==> src/rtl/mem_responder_if.sv <==
// Request/response bundle between a requester (instruction and data ports) and mem_responder.
interface mem_responder_if #(
    parameter int WORD_W = 16
);
    logic              i_readM;
    logic [WORD_W-1:0] i_address;
    logic [WORD_W-1:0] i_data;
    logic              i_inputReady;
    logic              d_readM;
    logic              d_writeM;
    logic [WORD_W-1:0] d_address;
    logic [WORD_W-1:0] d_wdata;
    logic [WORD_W-1:0] d_rdata;
    logic              d_inputReady;
    logic              d_ack;
    logic              err;

    modport master (
        output i_readM, i_address, d_readM, d_writeM, d_address, d_wdata,
        input  i_data, i_inputReady, d_rdata, d_inputReady, d_ack, err
    );

    modport slave (
        input  i_readM, i_address, d_readM, d_writeM, d_address, d_wdata,
        output i_data, i_inputReady, d_rdata, d_inputReady, d_ack, err
    );
endinterface

==> src/rtl/mem_responder.sv <==
// Fixed-latency memory responder serving one instruction-read or data-read/write at a time.
// Priority d_writeM > d_readM > i_readM; one transaction per LATENCY+2 cycles.
module mem_responder #(
    parameter int WORD_W  = 16,
    parameter int DEPTH   = 256,
    parameter int LATENCY = 2
) (
    input  logic           clk,
    input  logic           reset,
    mem_responder_if.slave bus
);
    localparam int         IDX_W    = $clog2(DEPTH);
    localparam logic [3:0] CNT_LOAD = 4'(LATENCY - 1);

    typedef enum logic [1:0] {
        S_IDLE = 2'd0,
        S_BUSY = 2'd1,
        S_ACK  = 2'd2
    } state_t;

    typedef enum logic [1:0] {
        K_IREAD  = 2'd0,
        K_DREAD  = 2'd1,
        K_DWRITE = 2'd2
    } kind_t;

    // Any address bit above the array index marks the access as out of range.
    function automatic logic addr_oob(input logic [WORD_W-1:0] addr);
        return (addr >> IDX_W) != {WORD_W{1'b0}};
    endfunction

    state_t            r_state;
    logic [3:0]        r_cnt;
    kind_t             r_kind;
    logic [IDX_W-1:0]  r_idx;
    logic [WORD_W-1:0] r_wdata;
    logic              r_oob;
    logic [WORD_W-1:0] r_i_data;
    logic [WORD_W-1:0] r_d_rdata;
    logic              r_i_rdy;
    logic              r_d_rdy;
    logic              r_d_ack;
    logic              r_err;
    logic [WORD_W-1:0] r_mem [DEPTH];

    logic              w_req_any;
    logic              w_conflict;
    kind_t             w_sel_kind;
    logic [WORD_W-1:0] w_sel_addr;
    logic              w_done;
    logic              w_mem_we;
    logic [WORD_W-1:0] w_rword;

    // Fixed-priority selection among pending requests.
    always_comb begin
        w_req_any  = bus.d_writeM | bus.d_readM | bus.i_readM;
        w_conflict = bus.d_writeM & bus.d_readM;
        w_sel_kind = K_IREAD;
        w_sel_addr = bus.i_address;
        if (bus.d_writeM) begin
            w_sel_kind = K_DWRITE;
            w_sel_addr = bus.d_address;
        end else if (bus.d_readM) begin
            w_sel_kind = K_DREAD;
            w_sel_addr = bus.d_address;
        end else begin
            w_sel_kind = K_IREAD;
            w_sel_addr = bus.i_address;
        end
    end

    // Completion strobe and array access for the latched transaction.
    always_comb begin
        w_done   = (r_state == S_BUSY) && (r_cnt == 4'd0);
        w_mem_we = w_done && (r_kind == K_DWRITE) && !r_oob;
        w_rword  = r_oob ? {WORD_W{1'b0}} : r_mem[r_idx];
    end

    // Transaction FSM with registered data and pulse outputs.
    always_ff @(posedge clk or posedge reset) begin
        if (reset) begin
            r_state   <= S_IDLE;
            r_cnt     <= 4'd0;
            r_kind    <= K_IREAD;
            r_idx     <= {IDX_W{1'b0}};
            r_wdata   <= {WORD_W{1'b0}};
            r_oob     <= 1'b0;
            r_i_data  <= {WORD_W{1'b0}};
            r_d_rdata <= {WORD_W{1'b0}};
            r_i_rdy   <= 1'b0;
            r_d_rdy   <= 1'b0;
            r_d_ack   <= 1'b0;
            r_err     <= 1'b0;
        end else begin
            case (r_state)
                S_IDLE: begin
                    r_i_rdy <= 1'b0;
                    r_d_rdy <= 1'b0;
                    r_d_ack <= 1'b0;
                    if (w_req_any) begin
                        r_kind  <= w_sel_kind;
                        r_idx   <= w_sel_addr[IDX_W-1:0];
                        r_wdata <= bus.d_wdata;
                        r_oob   <= addr_oob(w_sel_addr);
                        r_cnt   <= CNT_LOAD;
                        r_err   <= r_err | w_conflict | addr_oob(w_sel_addr);
                        r_state <= S_BUSY;
                    end else begin
                        r_state <= S_IDLE;
                    end
                end
                S_BUSY: begin
                    if (w_done) begin
                        case (r_kind)
                            K_IREAD: begin
                                r_i_data <= w_rword;
                                r_i_rdy  <= 1'b1;
                            end
                            K_DREAD: begin
                                r_d_rdata <= w_rword;
                                r_d_rdy   <= 1'b1;
                            end
                            default: begin
                                r_d_ack <= 1'b1;
                            end
                        endcase
                        r_state <= S_ACK;
                    end else begin
                        r_cnt <= r_cnt - 4'd1;
                    end
                end
                S_ACK: begin
                    r_i_rdy <= 1'b0;
                    r_d_rdy <= 1'b0;
                    r_d_ack <= 1'b0;
                    r_state <= S_IDLE;
                end
                default: begin
                    r_i_rdy <= 1'b0;
                    r_d_rdy <= 1'b0;
                    r_d_ack <= 1'b0;
                    r_state <= S_IDLE;
                end
            endcase
        end
    end

    // Storage array; deliberately outside reset so contents survive it.
    always_ff @(posedge clk) begin
        if (w_mem_we) begin
            r_mem[r_idx] <= r_wdata;
        end
    end

    assign bus.i_data       = r_i_data;
    assign bus.i_inputReady = r_i_rdy;
    assign bus.d_rdata      = r_d_rdata;
    assign bus.d_inputReady = r_d_rdy;
    assign bus.d_ack        = r_d_ack;
    assign bus.err          = r_err;
endmodule

==> src/flat_wrapper.sv <==
// flat-port wrapper written by rule: the top's interface ports become plain ports
module mem_responder_flat 
#(
    parameter int WORD_W  = 16,
    parameter int DEPTH   = 256,
    parameter int LATENCY = 2
)
  (clk, reset, bus_i_readM, bus_i_address, bus_d_readM, bus_d_writeM, bus_d_address, bus_d_wdata, bus_i_data, bus_i_inputReady, bus_d_rdata, bus_d_inputReady, bus_d_ack, bus_err);
  mem_responder_if #(.WORD_W(WORD_W)) bus_i ();
  input  logic clk;
  input  logic reset;
  input wire logic [$bits(bus_i.i_readM)-1:0] bus_i_readM;
  input wire logic [$bits(bus_i.i_address)-1:0] bus_i_address;
  input wire logic [$bits(bus_i.d_readM)-1:0] bus_d_readM;
  input wire logic [$bits(bus_i.d_writeM)-1:0] bus_d_writeM;
  input wire logic [$bits(bus_i.d_address)-1:0] bus_d_address;
  input wire logic [$bits(bus_i.d_wdata)-1:0] bus_d_wdata;
  output wire logic [$bits(bus_i.i_data)-1:0] bus_i_data;
  output wire logic [$bits(bus_i.i_inputReady)-1:0] bus_i_inputReady;
  output wire logic [$bits(bus_i.d_rdata)-1:0] bus_d_rdata;
  output wire logic [$bits(bus_i.d_inputReady)-1:0] bus_d_inputReady;
  output wire logic [$bits(bus_i.d_ack)-1:0] bus_d_ack;
  output wire logic [$bits(bus_i.err)-1:0] bus_err;
  assign bus_i.i_readM = bus_i_readM;
  assign bus_i.i_address = bus_i_address;
  assign bus_i.d_readM = bus_d_readM;
  assign bus_i.d_writeM = bus_d_writeM;
  assign bus_i.d_address = bus_d_address;
  assign bus_i.d_wdata = bus_d_wdata;
  assign bus_i_data = bus_i.i_data;
  assign bus_i_inputReady = bus_i.i_inputReady;
  assign bus_d_rdata = bus_i.d_rdata;
  assign bus_d_inputReady = bus_i.d_inputReady;
  assign bus_d_ack = bus_i.d_ack;
  assign bus_err = bus_i.err;
  mem_responder #(.WORD_W(WORD_W), .DEPTH(DEPTH), .LATENCY(LATENCY)) u_core (.clk(clk), .reset(reset), .bus(bus_i));
endmodule
==> config.mk <==
export PLATFORM = ihp-sg13g2
export DESIGN_NAME = mem_responder_flat
export DESIGN_NICKNAME = d
export VERILOG_FILES = /design/src/rtl/mem_responder_if.sv /design/src/rtl/mem_responder.sv /design/src/flat_wrapper.sv
export SDC_FILE = /design/constraint.sdc
export NUM_CORES = 2
export LEC_CHECK = 0
export BUFFER_PORTS_ARGS = -buffer_cell sg13g2_buf_2
export CORE_AREA = 25 25 1258 1261
export DETAILED_ROUTE_END_ITERATION = 12
export DIE_AREA = 0 0 1283 1286
export GPL_TIMING_DRIVEN = 0
export HOLD_SLACK_MARGIN = 0.12
export SETUP_SLACK_MARGIN = 0.02
export SKIP_LAST_GASP = 1
export SLEW_MARGIN = 0
export SYNTH_ARGS = -nofsm -noshare
export SYNTH_HDL_FRONTEND = slang
export SYNTH_SLANG_ARGS = --single-unit
==> constraint.sdc <==
create_clock -name clk -period 4 [get_ports clk]
set_input_delay 0.6 -clock clk [delete_from_list [all_inputs] [get_ports clk]]
set_output_delay 0.6 -clock clk [all_outputs]
set_load 0.02 [all_outputs]
==> ihp-sg13g2_excerpts/config.mk <==
# Excerpt of ihp-sg13g2/config.mk
# The design's config.mk overrides what is set with ?=.
export DONT_USE_CELLS += \
sg13g2_lgcp_1 \
sg13g2_sighold \
sg13g2_slgcp_1 \
sg13g2_dfrbp_2
export IO_PLACER_V ?= Metal2
export IO_PLACER_H ?= Metal3
export MIN_ROUTING_LAYER    ?= Metal2
export MAX_ROUTING_LAYER    ?= Metal5
==> ihp-sg13g2_excerpts/tech.lef <==
# Excerpt of ihp-sg13g2/lef/sg13g2_tech.lef
LAYER Metal2
  TYPE ROUTING ;
  DIRECTION VERTICAL ;
  PITCH 0.48 ;
  WIDTH 0.20 ;
END Metal2
LAYER Metal3
  TYPE ROUTING ;
  DIRECTION HORIZONTAL ;
  PITCH 0.42 ;
  WIDTH 0.20 ;
END Metal3
LAYER Metal4
  TYPE ROUTING ;
  DIRECTION VERTICAL ;
  PITCH 0.48 ;
  WIDTH 0.20 ;
END Metal4
LAYER Metal5
  TYPE ROUTING ;
  DIRECTION HORIZONTAL ;
  PITCH 0.42 ;
  WIDTH 0.20 ;
END Metal5
# Excerpt of ihp-sg13g2/lef/sg13g2_stdcell.lef
SITE CoreSite
  CLASS CORE ;
  SIZE 0.48 BY 3.78 ;
END CoreSite
==> ihp-sg13g2_excerpts/setRC.tcl <==
# Excerpt of ihp-sg13g2/setRC.tcl
# Resistance in kohm and capacitance in pF, per um of wire. Final timing uses extracted values instead.
set_layer_rc -layer Metal2 -resistance 2.53519E-03 -capacitance 1.69121E-04
set_layer_rc -layer Metal3 -resistance 1.54329E-03 -capacitance 1.82832E-04
set_layer_rc -layer Metal4 -resistance 6.31424E-04 -capacitance 1.66454E-04
set_layer_rc -layer Metal5 -resistance 6.84051E-04 -capacitance 8.57431E-05
set_wire_rc -signal -resistance 2.07259E-03 -capacitance 1.73072E-04
set_wire_rc -clock -resistance 2.48603E-03 -capacitance 1.44812E-04
==> ihp-sg13g2_excerpts/cells.lib <==
/* Parts of the Liberty data used for synthesis and timing (excerpt, values as in the source).
   Cells: for some kinds of gate, the type with the most total area after synthesis. It also covers
   part of the worst setup path after layout. Delay tables are given for some arcs of that path.
   Further tables are examples, with their first few index points only. Other cells, attributes and
   tables are omitted. */
/* ihp-sg13g2/lib/sg13g2_stdcell_typ_1p20V_25C.lib */
library (sg13g2_stdcell_typ_1p20V_25C) {
  delay_model : table_lookup;
  capacitive_load_unit (1,pf);
  leakage_power_unit : "1pW";
  time_unit : "1ns";
  voltage_unit : "1V";
  nom_temperature : 25;
  nom_voltage : 1.2;
  operating_conditions (sg13g2_stdcell_typ_1p20V_25C) {
    process : 1;
    temperature : 25;
    voltage : 1.2;
  }
  power_lut_template (POWER_7x7ds1) {
    variable_1 : input_transition_time;
    variable_2 : total_output_net_capacitance;
  }
  lu_table_template (TIMING_DELAY_7x7ds1) {
    variable_1 : input_net_transition;
    variable_2 : total_output_net_capacitance;
  }
  power_lut_template (passive_POWER_7x1ds1) {
    variable_1 : input_transition_time;
  }
  cell (sg13g2_buf_2) {
    area : 9.072;
    pin (X) {
      direction : "output";
      function : "A";
      max_capacitance : 0.6;
      timing () {
        related_pin : "A";
        timing_sense : positive_unate;
        timing_type : combinational;
        cell_fall (TIMING_DELAY_7x7ds1) {
          index_1 ("0.0186, 0.0966, 0.174, 0.3294, 0.6408, 1.263, 2.5074");
          index_2 ("0.001, 0.0468, 0.078, 0.1296, 0.216, 0.36, 0.6");
          values ( \
            "0.0610477, 0.122568, 0.157706, 0.215185, 0.311077, 0.470558, 0.736255", \
            "0.0973287, 0.160149, 0.195372, 0.252816, 0.348678, 0.508213, 0.773823", \
            "0.121182, 0.185907, 0.221283, 0.278717, 0.374545, 0.533945, 0.799671", \
            "0.154834, 0.224317, 0.259635, 0.317004, 0.4127, 0.572011, 0.837483", \
            "0.200369, 0.278554, 0.314848, 0.371552, 0.466412, 0.625818, 0.890958", \
            "0.25536, 0.348347, 0.386094, 0.442896, 0.537948, 0.696205, 0.961124", \
            "0.323575, 0.436744, 0.478766, 0.539276, 0.635419, 0.794093, 1.05872" \
          );
        }
      }
    }
    pin (A) {
      direction : "input";
      capacitance : 0.00261926;
      rise_capacitance : 0.002663;
      fall_capacitance : 0.00257552;
    }
  }
  cell (sg13g2_buf_8) {
    area : 23.5872;
    cell_leakage_power : 692.69;
    pin (X) {
      direction : "output";
      function : "A";
      max_capacitance : 2.4;
    }
    pin (A) {
      direction : "input";
      capacitance : 0.00856578;
      rise_capacitance : 0.00870885;
      fall_capacitance : 0.00842272;
    }
  }
  cell (sg13g2_dfrbpq_1) {
    area : 48.9888;
    cell_leakage_power : 510.516;
    pin (Q) {
      direction : "output";
      function : "IQ";
      max_capacitance : 0.3;
      timing () {
        related_pin : "CLK";
        timing_sense : non_unate;
        timing_type : rising_edge;
        cell_fall (TIMING_DELAY_7x7ds1) {
          index_1 ("0.0186, 0.0966, 0.174, 0.3294, 0.6408, 1.263, 2.5074");
          index_2 ("0.001, 0.0234, 0.039, 0.0648, 0.108, 0.18, 0.3");
          values ( \
            "0.154285, 0.209118, 0.243731, 0.300859, 0.396453, 0.555453, 0.820278", \
            "0.191894, 0.246853, 0.281603, 0.338701, 0.434144, 0.593605, 0.857955", \
            "0.217177, 0.272107, 0.306819, 0.363899, 0.459339, 0.618299, 0.883161", \
            "0.253708, 0.308658, 0.343414, 0.400468, 0.495945, 0.654813, 0.919667", \
            "0.304544, 0.359502, 0.394272, 0.451322, 0.546755, 0.705678, 0.97054", \
            "0.373717, 0.428682, 0.463415, 0.520528, 0.615938, 0.774976, 1.03977", \
            "0.460282, 0.51517, 0.549932, 0.607023, 0.702482, 0.861511, 1.12629" \
          );
        }
      }
    }
    pin (CLK) {
      direction : "input";
      capacitance : 0.00276968;
      rise_capacitance : 0.00296935;
      fall_capacitance : 0.00253673;
      internal_power () {
        rise_power (passive_POWER_7x1ds1) {
          index_1 ("0.0186, 0.0966, 0.174");
          values ( \
            "0.0110468, 0.0106605, 0.0106869" \
          );
        }
      }
    }
    pin (D) {
      direction : "input";
      capacitance : 0.00141962;
      rise_capacitance : 0.00140953;
      fall_capacitance : 0.00142972;
    }
    pin (RESET_B) {
      direction : "input";
      capacitance : 0.00508666;
      rise_capacitance : 0.00509659;
      fall_capacitance : 0.00507838;
    }
    ff (IQ,IQN) {
      clear : "RESET_B'";
      clocked_on : "CLK";
      next_state : "D";
    }
  }
  cell (sg13g2_mux2_1) {
    area : 18.144;
    cell_leakage_power : 246.339;
    pin (X) {
      direction : "output";
      function : "(!S*A0)+(S*A1)";
      max_capacitance : 0.3;
      internal_power () {
        related_pin : "S";
        rise_power (POWER_7x7ds1) {
          index_1 ("0.0186, 0.0966, 0.174");
          index_2 ("0.001, 0.0234");
          values ( \
            "0.00907677, 0.00945737", \
            "0.00898543, 0.00934673", \
            "0.00895423, 0.00924473" \
          );
        }
      }
    }
    pin (A0) {
      direction : "input";
      capacitance : 0.00278055;
      rise_capacitance : 0.00282301;
      fall_capacitance : 0.00273808;
    }
    pin (A1) {
      direction : "input";
      capacitance : 0.00288461;
      rise_capacitance : 0.0029269;
      fall_capacitance : 0.00284232;
    }
    pin (S) {
      direction : "input";
      capacitance : 0.00505031;
      rise_capacitance : 0.00509659;
      fall_capacitance : 0.00500403;
    }
  }
  cell (sg13g2_o21ai_1) {
    area : 9.072;
    cell_leakage_power : 126.64;
    pin (Y) {
      direction : "output";
      function : "!((A1+A2)*B1)";
      max_capacitance : 0.3;
    }
    pin (A1) {
      direction : "input";
      capacitance : 0.00337155;
      rise_capacitance : 0.00346418;
      fall_capacitance : 0.00327892;
    }
    pin (A2) {
      direction : "input";
      capacitance : 0.0033406;
      rise_capacitance : 0.00352754;
      fall_capacitance : 0.00315366;
    }
    pin (B1) {
      direction : "input";
      capacitance : 0.00320963;
      rise_capacitance : 0.00329962;
      fall_capacitance : 0.00311964;
    }
  }
}
---- Yosys cells after proc, flatten, opt, wreduce, memory -nomap -nowiden ----
Memories as Yosys holds them, arrays and structs flattened.
Index checks and enable logic that the tools add are counted.
operators by class
  multipliers ............................. 0
  shift-type cells ........................ 0
  magnitude comparators ................... 0
  div/mod/pow operators ................... 0
  eq/ne operators ......................... 9
  add/sub/neg operators ................... 1
  mux-type cells .......................... 22
  reduce and logical (&&, ||, !) cells .... 17
  bitwise logic cells ..................... 5
operators by type and width
  kind                 number
  $mux 16              3
  $reduce_bool 16->1   1
  $mux 1               13
  $reduce_and 3->1     3
  $mux 4               2
  $ne 2x2->1 const B   4
  $pmux 4 s2           1
  $reduce_and 2->1     4
  $eq 2x1->1 const B   2
  $logic_not 2->1      2
  $logic_not 4->1      1
  $mux 2               2
  $ne 2x1->1 const B   2
  $or 1x1->1           4
  $pmux 2 s2           1
  $sub 4x1->4 const B  1
  $logic_and 1x1->1    3
  $eq 2x2->1 const B   1
  $reduce_bool 2->1    1
  $reduce_or 2->1      1
  $and 1x1->1          1
  $logic_not 1->1      1
word-level totals
  bits in read-only memories .............. 0
  bits in latches ......................... 0
  logic and storage cells ................. 67
  input port bits ......................... 53
  memories ................................ 1
  memory bits (writable) .................. 4096
  output and inout port bits .............. 36
  register bits after elaboration ......... 69
memory list
  memory        depth  width  read ports  clocked after memory_dff  write ports  RTL line             RTL
  u_core.r_mem  256    16     1           0                         1            mem_responder.sv:44  logic [WORD_W-1:0] r_mem [DEPTH];

---- Longest topological paths before layout ----
  depth in word-level cells ............... 6
  gate-level depth with buffers ........... 13
  mapped depth without buffers ............ 7

---- Worst setup path before layout ----
Ideal clock, no wire load.
  path kind ............................... input-to-reg
  from .................................... input bus_d_writeM
  to ...................................... register u_core.r_wdata[0]
  path buffers ............................ 5
  path slack .............................. 2.377 ns
  data arrival time ....................... 1.501 ns
  required time ........................... 3.878 ns
  stages .................................. 8
  cells stage by stage .................... buf_1 -> or2_1 -> buf_1 -> o21ai_1 -> buf_1 -> buf_2 -> buf_2 -> mux2_1
between the ends
  cells in the longest elaborated chain, start to end .. 3
RTL lines
  what                               RTL line              RTL
  start, declared                    flat_wrapper.sv:15    input wire logic [$bits(bus_i.d_writeM)-1:0] bus_d_writeM;
  $or 1x1->1 (2 in series)           mem_responder.sv:56   w_req_any = bus.d_writeM | bus.d_readM | bus.i_readM;
  $reduce_and 2->1 (no source line)  --
  end signal, assigned               mem_responder.sv:86   r_wdata <= {WORD_W{1'b0}};
  end signal, assigned               mem_responder.sv:103  r_wdata <= bus.d_wdata;
  end, declared                      mem_responder.sv:36   logic [WORD_W-1:0] r_wdata;
No other way between the ends.
A chain may end at the register's enable or synchronous reset.

---- Worst setup path in the final report ----
  from .................................... register u_core.r_idx[5]
  to ...................................... register u_core.r_i_data[11] (netlist: u_core.bus.i_data[11])
between the ends
  cells in the longest elaborated chain, start to end .. 2
RTL lines
  what                    RTL line              RTL
  start, declared         mem_responder.sv:35   logic [IDX_W-1:0] r_idx;
  start signal, assigned  mem_responder.sv:85   r_idx <= {IDX_W{1'b0}};
  start signal, assigned  mem_responder.sv:102  r_idx <= w_sel_addr[IDX_W-1:0];
  $mem_v2 256x16          --
  $mux 16                 mem_responder.sv:76   w_rword = r_oob ? {WORD_W{1'b0}} : r_mem[r_idx];
  end signal, assigned    mem_responder.sv:88   r_i_data <= {WORD_W{1'b0}};
  end signal, assigned    mem_responder.sv:116  r_i_data <= w_rword;
  end, declared           mem_responder.sv:38   logic [WORD_W-1:0] r_i_data;
No other way between the ends.

---- Cells and area after synthesis, for the excerpt's cell types ----
instances and area
  cell type                      number  area of all instances (um^2)
  dfrbpq_1                       4165    204038.4
  mux2_1                         3947    71614.4
  buf_8                          441     10402.0
  o21ai_1                        400     3628.8
  buf_2                          119     1079.6
  types not in the excerpt (33)  3891    73024.5
  all cells                      12963   363787.6

---- Cell delays on the worst setup path of the routed design ----
With extracted wires. A load is pins plus wire; the timer also models wire resistance, so a delay can differ from the table's value at that load.
start of the path
  path kind ............................... reg-to-reg
  launch clock arrival .................... 0.5944 ns
arcs
  cell type  pins      edge in and out  input wire delay (ns)  input transition (ns)  fanout  load (pF)  cell delay (ns)
  dfrbpq_1   CLK -> Q  rise -> fall     0.0000                 0.0263                 1       0.0526     0.2752
  buf_8      A -> X    fall -> fall     0.0043                 0.1653                 2       0.0074     0.1245
  buf_1      A -> X    fall -> fall     0.0000                 0.0247                 8       0.0409     0.1493
  nand2b_1   B -> Y    fall -> rise     0.0001                 0.1312                 1       0.0057     0.0777
  buf_4      A -> X    rise -> rise     0.0000                 0.0574                 2       0.0119     0.1006
  buf_1      A -> X    rise -> rise     0.0001                 0.0306                 8       0.0434     0.1762
  nor3_1     A -> Y    rise -> fall     0.0005                 0.1818                 1       0.0039     0.0899
  buf_2      A -> X    fall -> fall     0.0000                 0.0579                 2       0.0668     0.1631
  buf_1      A -> X    fall -> fall     0.0020                 0.1110                 8       0.2507     0.6415
  a22oi_1    A1 -> Y   fall -> rise     0.0006                 0.7714                 1       0.1145     0.9859
  nand4_1    C -> Y    rise -> fall     0.0146                 0.9860                 1       0.0061     0.2789
  nor4_2     D -> Y    fall -> rise     0.0000                 0.2067                 1       0.0637     0.5032
  and4_2     B -> X    rise -> rise     0.0051                 0.5798                 1       0.0210     0.3555
  buf_16     A -> X    rise -> rise     0.0003                 0.0866                 2       0.0994     0.1040
  o21ai_1    A1 -> Y   rise -> fall     0.0141                 0.0473                 1       0.0027     0.0638
at the end point
  data arrival time ....................... 4.7256 ns
  required time ........................... 4.4907 ns
  path slack .............................. -0.2350 ns

==> results.sh <==
export IMPL_status="finished with violations"
export IMPL_violations="capacitance limit, fanout limit, setup timing"
export IMPL_cp_end_kind="flop"
export IMPL_ys_top_cells_by_area="sg13g2_dfrbpq_1 (56%), sg13g2_mux2_1 (20%), sg13g2_mux4_1 (9.3%), sg13g2_buf_8 (2.9%), sg13g2_buf_16 (2.4%)"
export IMPL_syn_instance_count=12963
export IMPL_vdd_drop_max_uv=11500
export IMPL_post_layout_total_power_mw=153
export IMPL_cell_with_the_largest_stage_delay_on_the_worst_path="sg13g2_a22oi_1"
export IMPL_ctsLongestPathBuffers=5
export IMPL_reg2reg_from="u_core.r_idx[5]$_DFFE_PP0P_"
export IMPL_yosys_area_top_type="sg13g2_dfrbpq_1"
export IMPL_critical_path_max_fanout=8
export IMPL_timing_critical_path_cells="buf_8 > buf_1 > nand2b_1 > buf_4 > buf_1 > nor3_1 > buf_2 > buf_1 > a22oi_1 > nand4_1 > nor4_2 > and4_2 > buf_16 > o21ai_1"
export IMPL_combinationalPowerShare_pct=36.0
export IMPL_die_height_mm=1.29
export IMPL_place_detailed_hpwl_mm=1430
export IMPL_port_buffers=86
export IMPL_synth_top_cells_by_count="sg13g2_dfrbpq_1 (4165), sg13g2_mux2_1 (3947), sg13g2_mux4_1 (890), sg13g2_buf_1 (539), sg13g2_buf_8 (441)"
export IMPL_grt_pass1_wl_mm=2070
export IMPL_endpoint_of_the_worst_hold_timing_path="u_core.bus.d_rdata[11]$_DFFE_PP0P_"
export IMPL_route_detailed_wl_per_inst_um=89.7
export IMPL_fp_dieArea_mm2=1.65
export IMPL_synth_warning_count=1
export IMPL_groute_usage_overall_pct=12.9
export IMPL_ff2ff_setup_slack_ns=-0.23
export IMPL_antenna_violating_nets_post_route=0
export IMPL_finalSetupViolCount=34
export IMPL_drt_first_iter_violations=29711
export IMPL_timing_clock_skew_ns=0.0347
export IMPL_final_report_max_slew_violation_count=0
export IMPL_total_routed_wirelength_mm=1730
export IMPL_drv_fanout=21
export IMPL_timing_slew_headroom_pct=46.3
export IMPL_ios=89
export IMPL_wl_metal4_mm=292
export IMPL_area_sequential_mm2=0.204
export IMPL_timing_hold_worst_path_depth=2
export IMPL_rows=326
export IMPL_synth_compound_area_share_pct=2.45
export IMPL_detailedRoute_firstPassIterationCount=8
export IMPL_critical_path_arrival_ns=4.73
export IMPL_area_of_the_multi_input_gates_mm2=0.132
export IMPL_placeable_core_region_mm2=1.52
export IMPL_net_count_reported_at_finish=19167
export IMPL_hold_ws_ns=0.280
export IMPL_leakage_power_nw=70700
export IMPL_cts_sinks=4165
export IMPL_antenna_violations_before_repair=97
export IMPL_drive_above_1_share_pct=13.4
export IMPL_post_synth_and_or_nand_nor_area_fraction_pct=2.99
export IMPL_grt_ovfl_total=0
export IMPL_largest_family_of_logic_cells_by_synthesized_area="multiplexers"
export IMPL_num_tap_cells=0
export IMPL_worstPathRequired_ns=4.49
export IMPL_power_switching_fraction_pct=34.6
export IMPL_viasPerCell=8.18
export IMPL_post_route_min_period_ns=4.23
export IMPL_post_route_period_util_pct=106
export IMPL_worst_r2r_endpoint="u_core.bus.i_data[11]$_DFFE_PP0P_"
export IMPL_rsz0062_at_grt="no"
export IMPL_dr_total_vias=157353
export IMPL_p_sw_mw=52.8
export IMPL_areaGrowthSynthToFinish_pct=21.3
export IMPL_start_util_pct=24.0
export IMPL_clkSlewWorstSetupHoldPaths_ns=0.03
export IMPL_path_delay_family="buffers and inverters"
export IMPL_layoutNonFillerInstCount=19248
export IMPL_metal3RoutedLength_mm=752
export IMPL_clock_tree_from_tritoncts="done"
export IMPL_number_of_global_route_vias_before_repair=136728
export IMPL_tightestPinTransition_ns=1.35
export IMPL_final_critical_path_setup_slack_ns=-0.235
export IMPL_startpoint_of_the_lowest_slack_hold_path="u_core.bus.d_rdata[11]$_DFFE_PP0P_"
export IMPL_library_cell_with_the_highest_instance_count_after_synthesis="sg13g2_dfrbpq_1"
export IMPL_power_per_cell_area_mw_per_mm2=346
export IMPL_yosysSeqAreaShare_pct=56.1
export IMPL_portion_of_netlist_area_occupied_by_mux_cells_pct=30.7
export IMPL_unique_masters_post_synth=38
export IMPL_p_seq_share_pct=37.2
export IMPL_cp_start_kind="flop"
export IMPL_h_tree_depth=7
export IMPL_finish_utilization_pct=29.1
export IMPL_synth_largest_type_area_fraction_pct=56.1
export IMPL_worstSkewPairLatency_ns=0.61
export IMPL_ys_ff_latch=4165
export IMPL_report_final_hold_viol_count=0
export IMPL_crit_type="flop to flop"
export IMPL_routed_top_layer="Metal5"
export IMPL_drt_drc_violations_left=0
export IMPL_min_delay_path_class="flop to flop"
export IMPL_fmaxAchievable_mhz=236
export IMPL_clock_buffer_count_from_cts=718
export IMPL_worstPathBufferInverterCount=7
export IMPL_dominantRegCellSynth="sg13g2_dfrbpq_1"
export IMPL_power_frac_clock_pct=26.8
export IMPL_synth_xor_area_share_pct=0
export IMPL_intPower_mw=99.7
export IMPL_dp_cells=18403
export IMPL_worst_r2r_path_depth=14
export IMPL_cell_at_the_root_of_the_clock_tree="sg13g2_buf_16"
export IMPL_place_gp_congestion=0.682
export IMPL_routed_metal2_length_mm=618
export IMPL_max_stage_delay_ns=0.99
export IMPL_fillCellCount=95916
export IMPL_grt_start_max_net_pins=17
export IMPL_post_synth_instance_area_mm2=0.364
export IMPL_critPathMostFrequentCell="sg13g2_buf_1"
export IMPL_die_x_mm=1.28
export IMPL_synth_avg_cell_area_um2=28.1
export IMPL_max_cap_violations=6
export IMPL_setup_tns_final_ns=-2.57
==> kinds of logic after synthesis <==
family / Yosys count
flops: 4165
mux: 5138
simple gates: 1207
compound gates: 860
buf+inv: 1592
other cells: 1
==> worst max-delay path by stage <==
stage | slack [ns] | depth (start not counted) | from | to
2_1_floorplan | 1.99 | 1 | reset | u_core.bus.d_ack$_DFFE_PP0P_
3_5_place_dp | -3.71 | 14 | u_core.r_idx[3]$_DFFE_PP0P_ | u_core.bus.d_rdata[5]$_DFFE_PP0P_
4_1_cts | 0.02 | 17 | u_core.r_idx[1]$_DFFE_PP0P_ | u_core.bus.d_rdata[5]$_DFFE_PP0P_
3_3_place_gp | -1.78 | 11 | u_core.r_idx[0]$_DFFE_PP0P_ | u_core.bus.i_data[14]$_DFFE_PP0P_
5_1_grt | 0.02 | 16 | u_core.r_idx[0]$_DFFE_PP0P_ | u_core.r_mem[175][11]$_DFFE_PP_
6_report | -0.23 | 14 | u_core.r_idx[5]$_DFFE_PP0P_ | u_core.bus.i_data[11]$_DFFE_PP0P_
==> cells in the final DEF, fill, tap and decap left out, drive strengths merged <==
| cell | count |
|---|---|
| a21o | 7 |
| a21oi | 32 |
| a221oi | 95 |
| a22oi | 326 |
| and2 | 22 |
| and3 | 6 |
| and4 | 19 |
| antennanp | 126 |
| buf | 3622 |
| dfrbpq | 4165 |
| dlygate4sd3 | 21 |
| inv | 13 |
| mux2 | 4248 |
| mux4 | 890 |
| nand2 | 132 |
| nand2b | 365 |
| nand3 | 71 |
| nand3b | 6 |
| nand4 | 138 |
| nor2 | 325 |
| nor2b | 18 |
| nor3 | 48 |
| nor4 | 25 |
| o21ai | 400 |
| or2 | 15 |
| or3 | 4 |
| or4 | 13 |
| tiehi | 4096 |
==> power groups by stage <==
stage          Clock [mW]  Combinational, mW  Sequential (mW)
4_1_cts              40.0               51.7             56.8
3_3_place_gp            0               43.7             57.3
6_report             40.9               54.9             56.8
5_1_grt              41.6               53.3             56.8
2_1_floorplan           0               19.7             57.2
3_5_place_dp            0               51.8             57.2
==> metal layers <==
metal / vias to the layer above / track usage [%]
Metal4: 3099 / 5.03
Metal3: 16345 / 21.3
Metal1: 60338 / -
Metal2: 77571 / 24.9
Metal5: - / 0.956
==> metrics by stage <==
step	setup WS [ns]	instance area, um2
6_report	-0.235	441000
4_1_cts	0.0221	440000
3_5_place_dp	-3.71	406000
5_1_grt	0.0218	441000
2_1_floorplan	1.99	394000
3_3_place_gp	-1.78	394000
==> state kept, by name, indices dropped and copies added (netlist names) <==
signal,flops
u_core.bus.i_inputReady,1
u_core.r_idx,8
u_core.bus.d_inputReady,1
u_core.bus.err,1
u_core.bus.i_data,16
u_core.r_wdata,16
u_core.bus.d_rdata,16
u_core.r_kind,2
u_core.r_state,2
u_core.bus.d_ack,1
u_core.r_cnt,4
u_core.r_mem,4096
u_core.r_oob,1
==> worst register-to-register path, stage by stage, from the launching register on <==
cell and delay, ns:
sg13g2_dfrbpq_1 0.28, sg13g2_buf_8 0.13, sg13g2_buf_1 0.15, sg13g2_nand2b_1 0.08, sg13g2_buf_4 0.10, sg13g2_buf_1 0.18, sg13g2_nor3_1 0.09, sg13g2_buf_2 0.16
sg13g2_buf_1 0.64, sg13g2_a22oi_1 0.99, sg13g2_nand4_1 0.29, sg13g2_nor4_2 0.50, sg13g2_and4_2 0.36, sg13g2_buf_16 0.10, sg13g2_o21ai_1 0.08
==> area by class of cell <==
class	count	area share, %
antenna	126	0.155
tie	4096	6.74
clock buffer	728	7.48
multi-input combinational	7205	29.8
sequential	4165	46.2
buffer	1576	6.51
inverter	13	0.0164
timing repair buffer	1339	3.05
==> what timing repair did <==
item                                    CTS  global route
setup buffers                            20             1
hold buffers                             17             4
endpoints found under the setup margin  867           161
gates cloned                              0             0
endpoints found under the hold margin    15             3
resized for setup                       287            36
pin swaps                                35            15
No activity file was read; power rests on OpenSTA's default activity.
